[src/rtl/bp_update_sequencer_pkg.sv]
`default_nettype none
// ============================================================================
// Module   : bp_update_sequencer_pkg
// Purpose  : Shared types for the branch-predictor update path.
// Revision : 1.0  initial release
// ============================================================================
package bp_update_sequencer_pkg;

    typedef logic [15:0] lc3b_word;

    localparam int BP_INDEX_WIDTH = 10;

    typedef struct packed {
        lc3b_word pc;
        logic     taken;
        logic     control_flush;
        logic     unchosen_pred;
    } lc3b_bp_update_t;

    typedef enum logic [0:0] {
        BP_SEQ_INIT = 1'b0,
        BP_SEQ_RUN  = 1'b1
    } bp_seq_state_e;

endpackage
`default_nettype wire

[src/rtl/bp_update_sequencer_if.sv]
`default_nettype none
// ============================================================================
// Module   : bp_update_sequencer_if
// Purpose  : Update-record intake and predictor write-port signals.
// Revision : 1.0  initial release
// ============================================================================
interface bp_update_sequencer_if;
    import bp_update_sequencer_pkg::*;

    logic     upd_valid;
    lc3b_word upd_pc;
    logic     upd_taken;
    logic     upd_control_flush;
    logic     upd_unchosen_pred;
    logic     upd_ready;

    logic     bp_ready;
    logic     bp_write;
    lc3b_word bp_write_pc;
    logic     bp_taken;
    logic     bp_control_flush;
    logic     bp_unchosen_pred;

    // The sequencer sits on the slave side of both channels.
    modport slave (
        input  upd_valid, upd_pc, upd_taken, upd_control_flush, upd_unchosen_pred,
        input  bp_ready,
        output upd_ready,
        output bp_write, bp_write_pc, bp_taken, bp_control_flush, bp_unchosen_pred
    );

    modport master (
        output upd_valid, upd_pc, upd_taken, upd_control_flush, upd_unchosen_pred,
        output bp_ready,
        input  upd_ready,
        input  bp_write, bp_write_pc, bp_taken, bp_control_flush, bp_unchosen_pred
    );

endinterface
`default_nettype wire

[src/rtl/bp_update_sequencer_fifo.sv]
`default_nettype none
// ============================================================================
// Module   : bp_update_sequencer_fifo
// Purpose  : Synchronous in-order FIFO of predictor update records.
// Revision : 1.0  initial release
// ============================================================================
module bp_update_sequencer_fifo
    import bp_update_sequencer_pkg::*;
#(
    parameter int DEPTH = 4
) (
    input  wire logic                   clk,
    input  wire logic                   reset_n,
    input  wire logic                   i_enq,
    input  wire lc3b_bp_update_t        i_enq_data,
    input  wire logic                   i_deq,
    output lc3b_bp_update_t             o_head,
    output logic                        o_full,
    output logic                        o_empty,
    output logic [$clog2(DEPTH):0]      o_count
);

    localparam int c_PTR_W = $clog2(DEPTH);
    localparam int c_CNT_W = c_PTR_W + 1;
    localparam logic [c_PTR_W-1:0] c_PTR_ONE   = c_PTR_W'(1);
    localparam logic [c_CNT_W-1:0] c_CNT_ONE   = c_CNT_W'(1);
    localparam logic [c_CNT_W-1:0] c_DEPTH_CNT = c_CNT_W'(DEPTH);

    lc3b_bp_update_t     r_mem [DEPTH];
    logic [c_PTR_W-1:0]  r_wr_ptr;
    logic [c_PTR_W-1:0]  r_rd_ptr;
    logic [c_CNT_W-1:0]  r_count;
    logic                w_do_enq;
    logic                w_do_deq;

    assign o_full   = (r_count == c_DEPTH_CNT);
    assign o_empty  = (r_count == '0);
    assign o_count  = r_count;
    assign o_head   = r_mem[r_rd_ptr];
    assign w_do_enq = i_enq && !o_full;
    assign w_do_deq = i_deq && !o_empty;

    // Storage carries no reset; only the pointers and count define validity.
    always_ff @(posedge clk) begin
        if (w_do_enq) begin
            r_mem[r_wr_ptr] <= i_enq_data;
        end
    end

    always_ff @(posedge clk) begin
        if (!reset_n) begin
            r_wr_ptr <= '0;
            r_rd_ptr <= '0;
            r_count  <= '0;
        end else begin
            if (w_do_enq) begin
                r_wr_ptr <= r_wr_ptr + c_PTR_ONE;
            end
            if (w_do_deq) begin
                r_rd_ptr <= r_rd_ptr + c_PTR_ONE;
            end
            case ({w_do_enq, w_do_deq})
                2'b10:   r_count <= r_count + c_CNT_ONE;
                2'b01:   r_count <= r_count - c_CNT_ONE;
                default: r_count <= r_count;
            endcase
        end
    end

endmodule
`default_nettype wire

[src/rtl/bp_update_sequencer.sv]
`default_nettype none
// ============================================================================
// Module   : bp_update_sequencer
// Purpose  : Clears predictor tables after reset, then drains buffered
//            update records in order into the predictor write port.
// Revision : 1.0  initial release
// ============================================================================
module bp_update_sequencer
    import bp_update_sequencer_pkg::*;
#(
    parameter int DEPTH       = 4,
    parameter int INDEX_WIDTH = BP_INDEX_WIDTH
) (
    input  wire logic                   clk,
    input  wire logic                   reset_n,
    bp_update_sequencer_if.slave        bus,
    output logic                        init_write,
    output logic [INDEX_WIDTH-1:0]      init_index,
    output logic                        init_done,
    output logic [$clog2(DEPTH):0]      occupancy,
    output logic [15:0]                 update_count
);

    localparam logic [INDEX_WIDTH-1:0] c_LAST_INDEX = '1;
    localparam logic [INDEX_WIDTH-1:0] c_INDEX_ONE  = INDEX_WIDTH'(1);

    bp_seq_state_e           r_state;
    logic [INDEX_WIDTH-1:0]  r_init_index;
    logic                    r_init_write;
    logic                    r_init_done;
    logic [15:0]             r_update_count;

    logic                    w_run;
    logic                    w_full;
    logic                    w_empty;
    logic                    w_bp_write;
    lc3b_bp_update_t         w_enq_data;
    lc3b_bp_update_t         w_head;

    assign w_run      = (r_state == BP_SEQ_RUN);
    assign w_bp_write = w_run && !w_empty && bus.bp_ready;

    // Ready looks only at registered state, so a dequeue never frees a slot
    // in the same cycle it happens.
    assign bus.upd_ready = w_run && !w_full;

    assign w_enq_data = '{
        pc:            bus.upd_pc,
        taken:         bus.upd_taken,
        control_flush: bus.upd_control_flush,
        unchosen_pred: bus.upd_unchosen_pred
    };

    bp_update_sequencer_fifo #(
        .DEPTH (DEPTH)
    ) u_fifo (
        .clk        (clk),
        .reset_n    (reset_n),
        .i_enq      (bus.upd_valid && bus.upd_ready),
        .i_enq_data (w_enq_data),
        .i_deq      (w_bp_write),
        .o_head     (w_head),
        .o_full     (w_full),
        .o_empty    (w_empty),
        .o_count    (occupancy)
    );

    assign bus.bp_write         = w_bp_write;
    assign bus.bp_write_pc      = w_head.pc;
    assign bus.bp_taken         = w_head.taken;
    assign bus.bp_control_flush = w_head.control_flush;
    assign bus.bp_unchosen_pred = w_head.unchosen_pred;

    assign init_write   = r_init_write;
    assign init_index   = r_init_index;
    assign init_done    = r_init_done;
    assign update_count = r_update_count;

    always_ff @(posedge clk) begin
        if (!reset_n) begin
            r_state        <= BP_SEQ_INIT;
            r_init_index   <= '0;
            r_init_write   <= 1'b1;
            r_init_done    <= 1'b0;
            r_update_count <= '0;
        end else begin
            case (r_state)
                BP_SEQ_INIT: begin
                    if (r_init_index == c_LAST_INDEX) begin
                        r_state      <= BP_SEQ_RUN;
                        r_init_index <= '0;
                        r_init_write <= 1'b0;
                        r_init_done  <= 1'b1;
                    end else begin
                        r_init_index <= r_init_index + c_INDEX_ONE;
                    end
                end
                BP_SEQ_RUN: begin
                end
                default: begin
                    r_state <= BP_SEQ_INIT;
                end
            endcase
            if (w_bp_write) begin
                r_update_count <= r_update_count + 16'd1;
            end
        end
    end

endmodule
`default_nettype wire

[src/flat_wrapper.sv]
// flat-port wrapper written by rule: the top's interface ports become plain ports
module bp_update_sequencer_flat import bp_update_sequencer_pkg::*;
#(
    parameter int DEPTH       = 4,
    parameter int INDEX_WIDTH = BP_INDEX_WIDTH
)
  (clk, reset_n, init_write, init_index, init_done, occupancy, update_count, bus_upd_valid, bus_upd_pc, bus_upd_taken, bus_upd_control_flush, bus_upd_unchosen_pred, bus_bp_ready, bus_upd_ready, bus_bp_write, bus_bp_write_pc, bus_bp_taken, bus_bp_control_flush, bus_bp_unchosen_pred);
  bp_update_sequencer_if bus_i ();
  input  wire logic clk;
  input  wire logic reset_n;
  output logic init_write;
  output logic [INDEX_WIDTH-1:0] init_index;
  output logic init_done;
  output logic [$clog2(DEPTH):0] occupancy;
  output logic [15:0] update_count;
  input wire logic [$bits(bus_i.upd_valid)-1:0] bus_upd_valid;
  input wire logic [$bits(bus_i.upd_pc)-1:0] bus_upd_pc;
  input wire logic [$bits(bus_i.upd_taken)-1:0] bus_upd_taken;
  input wire logic [$bits(bus_i.upd_control_flush)-1:0] bus_upd_control_flush;
  input wire logic [$bits(bus_i.upd_unchosen_pred)-1:0] bus_upd_unchosen_pred;
  input wire logic [$bits(bus_i.bp_ready)-1:0] bus_bp_ready;
  output wire logic [$bits(bus_i.upd_ready)-1:0] bus_upd_ready;
  output wire logic [$bits(bus_i.bp_write)-1:0] bus_bp_write;
  output wire logic [$bits(bus_i.bp_write_pc)-1:0] bus_bp_write_pc;
  output wire logic [$bits(bus_i.bp_taken)-1:0] bus_bp_taken;
  output wire logic [$bits(bus_i.bp_control_flush)-1:0] bus_bp_control_flush;
  output wire logic [$bits(bus_i.bp_unchosen_pred)-1:0] bus_bp_unchosen_pred;
  assign bus_i.upd_valid = bus_upd_valid;
  assign bus_i.upd_pc = bus_upd_pc;
  assign bus_i.upd_taken = bus_upd_taken;
  assign bus_i.upd_control_flush = bus_upd_control_flush;
  assign bus_i.upd_unchosen_pred = bus_upd_unchosen_pred;
  assign bus_i.bp_ready = bus_bp_ready;
  assign bus_upd_ready = bus_i.upd_ready;
  assign bus_bp_write = bus_i.bp_write;
  assign bus_bp_write_pc = bus_i.bp_write_pc;
  assign bus_bp_taken = bus_i.bp_taken;
  assign bus_bp_control_flush = bus_i.bp_control_flush;
  assign bus_bp_unchosen_pred = bus_i.bp_unchosen_pred;
  bp_update_sequencer #(.DEPTH(DEPTH), .INDEX_WIDTH(INDEX_WIDTH)) u_core (.clk(clk), .reset_n(reset_n), .bus(bus_i), .init_write(init_write), .init_index(init_index), .init_done(init_done), .occupancy(occupancy), .update_count(update_count));
endmodule
[config.mk]
export PLATFORM = asap7
export DESIGN_NAME = bp_update_sequencer_flat
export DESIGN_NICKNAME = d
export VERILOG_FILES = /design/src/rtl/bp_update_sequencer_pkg.sv /design/src/rtl/bp_update_sequencer_if.sv /design/src/rtl/bp_update_sequencer_fifo.sv /design/src/rtl/bp_update_sequencer.sv /design/src/flat_wrapper.sv
export SDC_FILE = /design/constraint.sdc
export NUM_CORES = 1
export LEC_CHECK = 0
export ABC_AREA = 1
export ABC_CLOCK_PERIOD_IN_PS = 270
export BUFFER_PORTS_ARGS = -buffer_cell BUFx4_ASAP7_75t_R
export CELL_PAD_IN_SITES_DETAIL_PLACEMENT = 2
export CELL_PAD_IN_SITES_GLOBAL_PLACEMENT = 2
export CORE_UTILIZATION = 35
export CORNER = TC
export DETAILED_ROUTE_END_ITERATION = 8
export PLACE_DENSITY_LB_ADDON = 0.1
export SYNTH_ARGS = -nofsm -noshare
export SYNTH_HDL_FRONTEND = slang
export SYNTH_HIERARCHICAL = 1
export SYNTH_MINIMUM_KEEP_SIZE = 0
export SYNTH_SLANG_ARGS = --single-unit
export TNS_END_PERCENT = 30
[constraint.sdc]
# times in ps, capacitances in fF
create_clock -name clk -period 270 [get_ports clk]
set_clock_uncertainty 10 [all_clocks]
set_input_delay 54 -clock clk [delete_from_list [all_inputs] [get_ports clk]]
set_output_delay 54 -clock clk [all_outputs]
set_load 5 [all_outputs]
=== Yosys cells after proc, flatten, opt, wreduce, memory -nomap -nowiden ===
Memories as Yosys holds them, arrays and structs flattened. A register that Yosys moved wholly into a read port is not among the register bits.
Index checks and enable logic that the tools add are counted.

* Bits in registers: 36
* Input port bits: 23
* RAM bits: 76
* Memories kept: 1
* Bits in latches: 0
* Bits in read-only memories: 0

{| class="wikitable"
|+ Memories
! memory !! depth !! bits a word !! read ports !! clocked after Yosys merged registers in !! wr ports !! line !! source
|-
| u_core.u_fifo.r_mem || 4 || 19 || 1 || 1 || 1 || bp_update_sequencer_fifo.sv:29 || <nowiki>lc3b_bp_update_t r_mem [DEPTH];</nowiki>
|}

* $mul: 0
* Reduce and logical (&&, ||, !) cells: 11
* Shifts and indexed selects: 0
* Divide/modulo/power cells: 0
* $add $sub $neg: 6
* Multiplexer cells: 8
* Equality and inequality tests: 4
* Bitwise operators: 1
* Magnitude comparators: 0

{| class="wikitable"
|+ Operators by type and width
! operator !! number
|-
| 16-bit by 1-bit adder with 16-bit output (second input constant) || 1
|-
| 10-bit by 1-bit adder with 10-bit output (second input constant) || 1
|-
| 10-bit == test (second input constant) || 1
|-
| 10-bit two-way mux || 1
|-
| 1-bit logical AND || 6
|-
| 3-bit one-hot mux with 2 select lines || 1
|-
| 2-bit by 1-bit adder with 2-bit output (second input constant) || 2
|-
| 1-bit two-way mux || 4
|-
| 2-bit two-way mux || 2
|-
| 3-bit by 1-bit adder with 3-bit output (second input constant) || 1
|-
| 3-bit == test (second input constant) || 1
|-
| 3-bit logical NOT || 1
|-
| 3-bit by 1-bit subtractor with 3-bit output (second input constant) || 1
|-
| 2-bit by 1-bit == test with 1-bit output (second input constant) || 1
|-
| 2-bit == test (second input constant) || 1
|-
| 1-bit logical NOT || 2
|-
| 2-bit AND reduction || 1
|-
| 2-bit nonzero test || 1
|-
| 1-bit NOT || 1
|}

=== Depth between registers and ports, before layout ===
* Depth in word-level cells: 7
* Mapped depth: 10

=== Hierarchy ===
The synthesis kept the hierarchy.

{| class="wikitable"
|+ Modules (own cells, without submodules)
! module !! cells each !! times used !! area each (um2) !! seq. area each (um2)
|-
| bp_update_sequencer_fifo || 408 || 1 || 56.089 || 24.786
|-
| bp_update_sequencer || 199 || 1 || 23.313 || 8.456
|}

=== Worst setup path before layout ===
Ideal clock, no wire load.

* Path type: reg2reg
* Start point: register u_core.u_fifo.r_count[1] (netlist: u_core/u_fifo/o_count[1])
* End point: memory u_core/u_fifo/r_mem[3][10] (netlist bit)
* Setup time: 20.7 ps
* Setup slack: -65.2 ps
* Required time: 239.3 ps
* Cell stages (with the launch flop): 10
* Data arrival time: 304.4 ps
* Cell sequence: DFFHQNx1 > NAND2x2 > NOR2x1 > NOR2x1 > AND2x2 > OAI21x1 > OR3x1 > BUFx6f > BUFx6f > AOI21x1

* Cells in the longest elaborated chain, start to end: 7

{| class="wikitable"
|+ RTL lines
! what !! line !! source
|-
| start, declared || bp_update_sequencer_fifo.sv:32 || <nowiki>logic [c_CNT_W-1:0] r_count;</nowiki>
|-
| start signal, assigned || bp_update_sequencer_fifo.sv:63 || <nowiki>2'b10: r_count <= r_count + c_CNT_ONE;</nowiki>
|-
| start signal, assigned || bp_update_sequencer_fifo.sv:64 || <nowiki>2'b01: r_count <= r_count - c_CNT_ONE;</nowiki>
|-
| start signal, assigned || bp_update_sequencer_fifo.sv:65 || <nowiki>default: r_count <= r_count;</nowiki>
|-
| 3-bit == test || bp_update_sequencer_fifo.sv:36 || <nowiki>assign o_full = (r_count == c_DEPTH_CNT);</nowiki>
|-
| via u_core.w_full || bp_update_sequencer.sv:34 || <nowiki>logic w_full;</nowiki>
|-
| 1-bit logical NOT || bp_update_sequencer.sv:45 || <nowiki>assign bus.upd_ready = w_run && !w_full;</nowiki>
|-
| 1-bit logical AND || bp_update_sequencer.sv:45 ||
|-
| via bus_upd_ready || flat_wrapper.sv:22 || <nowiki>output wire logic [$bits(bus_i.upd_ready)-1:0] bus_upd_ready;</nowiki>
|-
| 1-bit logical AND || bp_update_sequencer.sv:59 || <nowiki>.i_enq (bus.upd_valid && bus.upd_ready),</nowiki>
|-
| 1-bit logical AND || bp_update_sequencer_fifo.sv:40 || <nowiki>assign w_do_enq = i_enq && !o_full;</nowiki>
|-
| 1-bit two-way mux || bp_update_sequencer_fifo.sv:45 || <nowiki>if (w_do_enq) begin</nowiki>
|-
| 1-bit two-way mux (implied by the code) || bp_update_sequencer_fifo.sv:46 || <nowiki>r_mem[r_wr_ptr] <= i_enq_data;</nowiki>
|-
| end, declared || bp_update_sequencer_fifo.sv:29 ||
|}

The timed path passes the listed nets, and every way through them passes these cells.

==> flow_summary.json <==
{
  "ys.flop_type": "DFFHQNx1",
  "holdWs_ps": 9.98,
  "coreArea_um2": 223,
  "fp.dieH_um": 17.1,
  "netlist_instances": 607,
  "required_ps": 206,
  "cts_tree": "done",
  "failed_checks": "setup timing",
  "intPower_w": 0.00104,
  "critical_path.max_fanout": 6,
  "ir_drop_uv": 3680,
  "async_flop_share_pct": 0,
  "max_freq_mhz": 2840,
  "numCtsBuffers": 17,
  "routed-wl-m3_um": 1090,
  "netSwitchingFraction_pct": 21.9,
  "clkTransAtPathRegs_ps": 15,
  "slew_headroom_pct": 69.4,
  "n_fill_cell": 1390,
  "synth_cell_types": 30,
  "yosysTopAreaCellShare_pct": 41.9,
  "pre_cts_ws_ps": -15.9,
  "cp-end-kind": "output port",
  "synth_area_leader_cell": "DFFHQNx1",
  "drt-total-wl_um": 1970,
  "nNetsFinal": 781,
  "vias_per_cell": 6.40,
  "antenna_left": 0,
  "gp_congestion": 0.523,
  "fin_crit_sh_pct": 130,
  "synth_area_um2": 79.4,
  "post-dp-hpwl_um": 1230,
  "start_kind": "flop",
  "path_delay_family": "buffers and inverters",
  "arrival_ps": 288,
  "grt_pass1_vias": 5909,
  "dp.cells": 796,
  "register_area_um2": 33.3,
  "overflow": 0,
  "h-tree-depth": 4,
  "cp_slowest_cell": "DFFHQNx1",
  "num_io_pins": 75,
  "p_seq_share_pct": 39.2,
  "cap_violations": 0,
  "crit_buf_inv": 3,
  "fin_crit_ps": 352,
  "die-area_um2": 291,
  "ys_seq_area_share_pct": 41.9,
  "syn_nets": 630,
  "grt_pass1_wl_um": 2970,
  "power.switching_w": 0.000291,
  "insertion_delay_ps": 83,
  "yosysWarningCount": 34,
  "final_common_cell": "DFFHQNx1",
  "stdcell_count": 881,
  "die_x_um": 17.1,
  "comb_power_share_pct": 7.5,
  "routedWlPerCell_um": 2.24,
  "wl_m4_um": 92,
  "path_cells": "INVx2 -> BUFx6f -> AO21x1 -> AO21x1 -> NAND2x1 -> BUFx6f",
  "drtIter0Drc": 57,
  "ys_ff_latch": 114,
  "row_count": 55,
  "area_growth_pct": 36.0,
  "syn_avg_cell_area_um2": 0.131,
  "powerDensity_nw_per_um2": 12300,
  "cpPeakStageDelay_ps": 65,
  "root_buffer": "BUFx4",
  "power_w": 0.00133,
  "hold_path.class": "in -> reg",
  "fin_ws_ps": -81.8,
  "synth_area_leaders": "DFFHQNx1 (42%), AOI21x1 (13%), NOR2x1 (12%)",
  "initial_core_util_pct": 35.6,
  "outcome": "complete, but fails checks",
  "clockPowerShare_pct": 53.3,
  "multi_input_area_um2": 42.4,
  "via_count": 5634,
  "cts.sinks": 114,
  "layout-drive-gt1-share_pct": 37.9,
  "grt_usage_pct": 8.16,
  "final-setup-viol-count": 114,
  "final-max-slew-violation-count": 0,
  "worst_slew_pin_slew_ps": 97.8,
  "drc": 0,
  "clk_path_buf_depth": 2,
  "portBuffers": 74,
  "drtPass1Iterations": 3,
  "diodes": 0,
  "power_leakage_nw": 127,
  "hold_viol_final": 0,
  "final_cell_mix": "DFFHQNx1 (112), AOI21x1 (88), AO21x1 (83), NOR2x1 (77), BUFx6f (54)",
  "path_class": "reg -> out",
  "rsz0062_at_grt": "yes",
  "grt_max_degree": 39,
  "wl_m2_um": 749
}
## synthesized netlist by cell type, types with 2 or more instances
library cell	instances
AND2x2	6
NOR3x1	2
NOR2x1	112
BUFx2	14
OR3x1	5
BUFx3	5
OA21x2	13
OR4x1	2
OAI21x1	15
NOR2x2	5
DFFHQNx1	114
AND3x1	16
AOI21x1	88
INVx1	47
BUFx12f	2
AO21x1	83
NAND2x2	6
NAND2x1	50
BUFx6f	10
AND2x4	2
## registers in the layout, indices dropped and copies added, names as in the netlist, named ones only
| register | flops |
|---|---|
| u_core/r_state | 1 |
| u_core/init_done | 1 |
| u_core/update_count | 16 |
| u_core/u_fifo/r_wr_ptr | 2 |
| u_core/init_index | 10 |
| u_core/u_fifo/o_count | 3 |
| u_core/init_write | 1 |
| u_core/u_fifo/r_rd_ptr | 2 |
| u_core/u_fifo/r_mem | 76 |
## power groups by stage
| stage | Combinational, W | Sequential, W | Clock, W |
|---|---|---|---|
| after detailed placement | 0.0000855 | 0.000537 | 0 |
| after CTS | 0.0000969 | 0.000522 | 0.000714 |
| after global routing | 0.000104 | 0.000522 | 0.000733 |
| final | 0.000100 | 0.000522 | 0.000709 |
| after global placement | 0.0000848 | 0.000537 | 0 |
| after floorplan | 0.0000497 | 0.000536 | 0 |
## worst paths after layout
check,start,endpoint,slack (ps),cells after the start
hold reg to reg,u_core/u_fifo/r_mem[3][15],u_core/u_fifo/r_mem[3][15],43,1
setup / recovery,flop,bus_bp_write_pc[3],-82,6
hold / removal,bus_upd_pc[4],u_core/u_fifo/r_mem[1][7],10,4
setup reg to reg,u_core/u_fifo/o_count[1],u_core/u_fifo/r_mem[3][8],-54,10
## stage by stage
| stage | TNS [ps] | cell area, um^2 | utilization (%) |
|---|---|---|---|
| after CTS | -4690 | 103 | 46.4 |
| after floorplan | -3760 | 79.9 | - |
| after global placement | -520 | 90.8 | 40.7 |
| final | -5252 | 108 | 48.4 |
| after global routing | -6455 | 108 | 48.4 |
| after detailed placement | -1032 | 90.8 | 40.7 |
## worst min-delay path, cell delays in order
cell and delay (ps):
BUFx2 15, BUFx4 29, NOR2x2 11, AOI21x1 7
## logic make-up after synthesis
group / synth area share, %
flops: 41.9
simple gates: 24.5
xor+xnor: 0.202
compound gates: 26.1
buf+inv: 7.38
## layer usage
layer  global-route usage, %  part of all wire [%]  vias to the layer above
M7                         0                     0                        -
M1                         -                     -                     2285
M5                      2.17                   2.2                        0
M3                      18.2                    55                      166
M4                      2.55                   4.7                       53
M6                         0                     0                        0
M2                      16.4                    38                     3130
## timing repair
| item | 4_1_cts | 5_1_grt |
|---|---|---|
| hold buffers | 20 | 0 |
| setup buffers | 8 | 9 |
| endpoints found under the hold margin | 80 | 0 |
| gates resized for setup | 109 | 80 |
| pin swaps | 12 | 8 |
| setup endpoints to repair | 119 | 136 |
| cloned | 10 | 6 |
## area by class of cell
type | count | area share [%]
multi-input cells | 411 | 39.3
clock inverters | 6 | 0.473
inverters | 50 | 2.43
well taps | 110 | 2.97
repair buffers | 164 | 18.5
clock buffers | 26 | 5.52
flip-flops and latches | 114 | 30.8
Power figures use the tool's default switching activity.
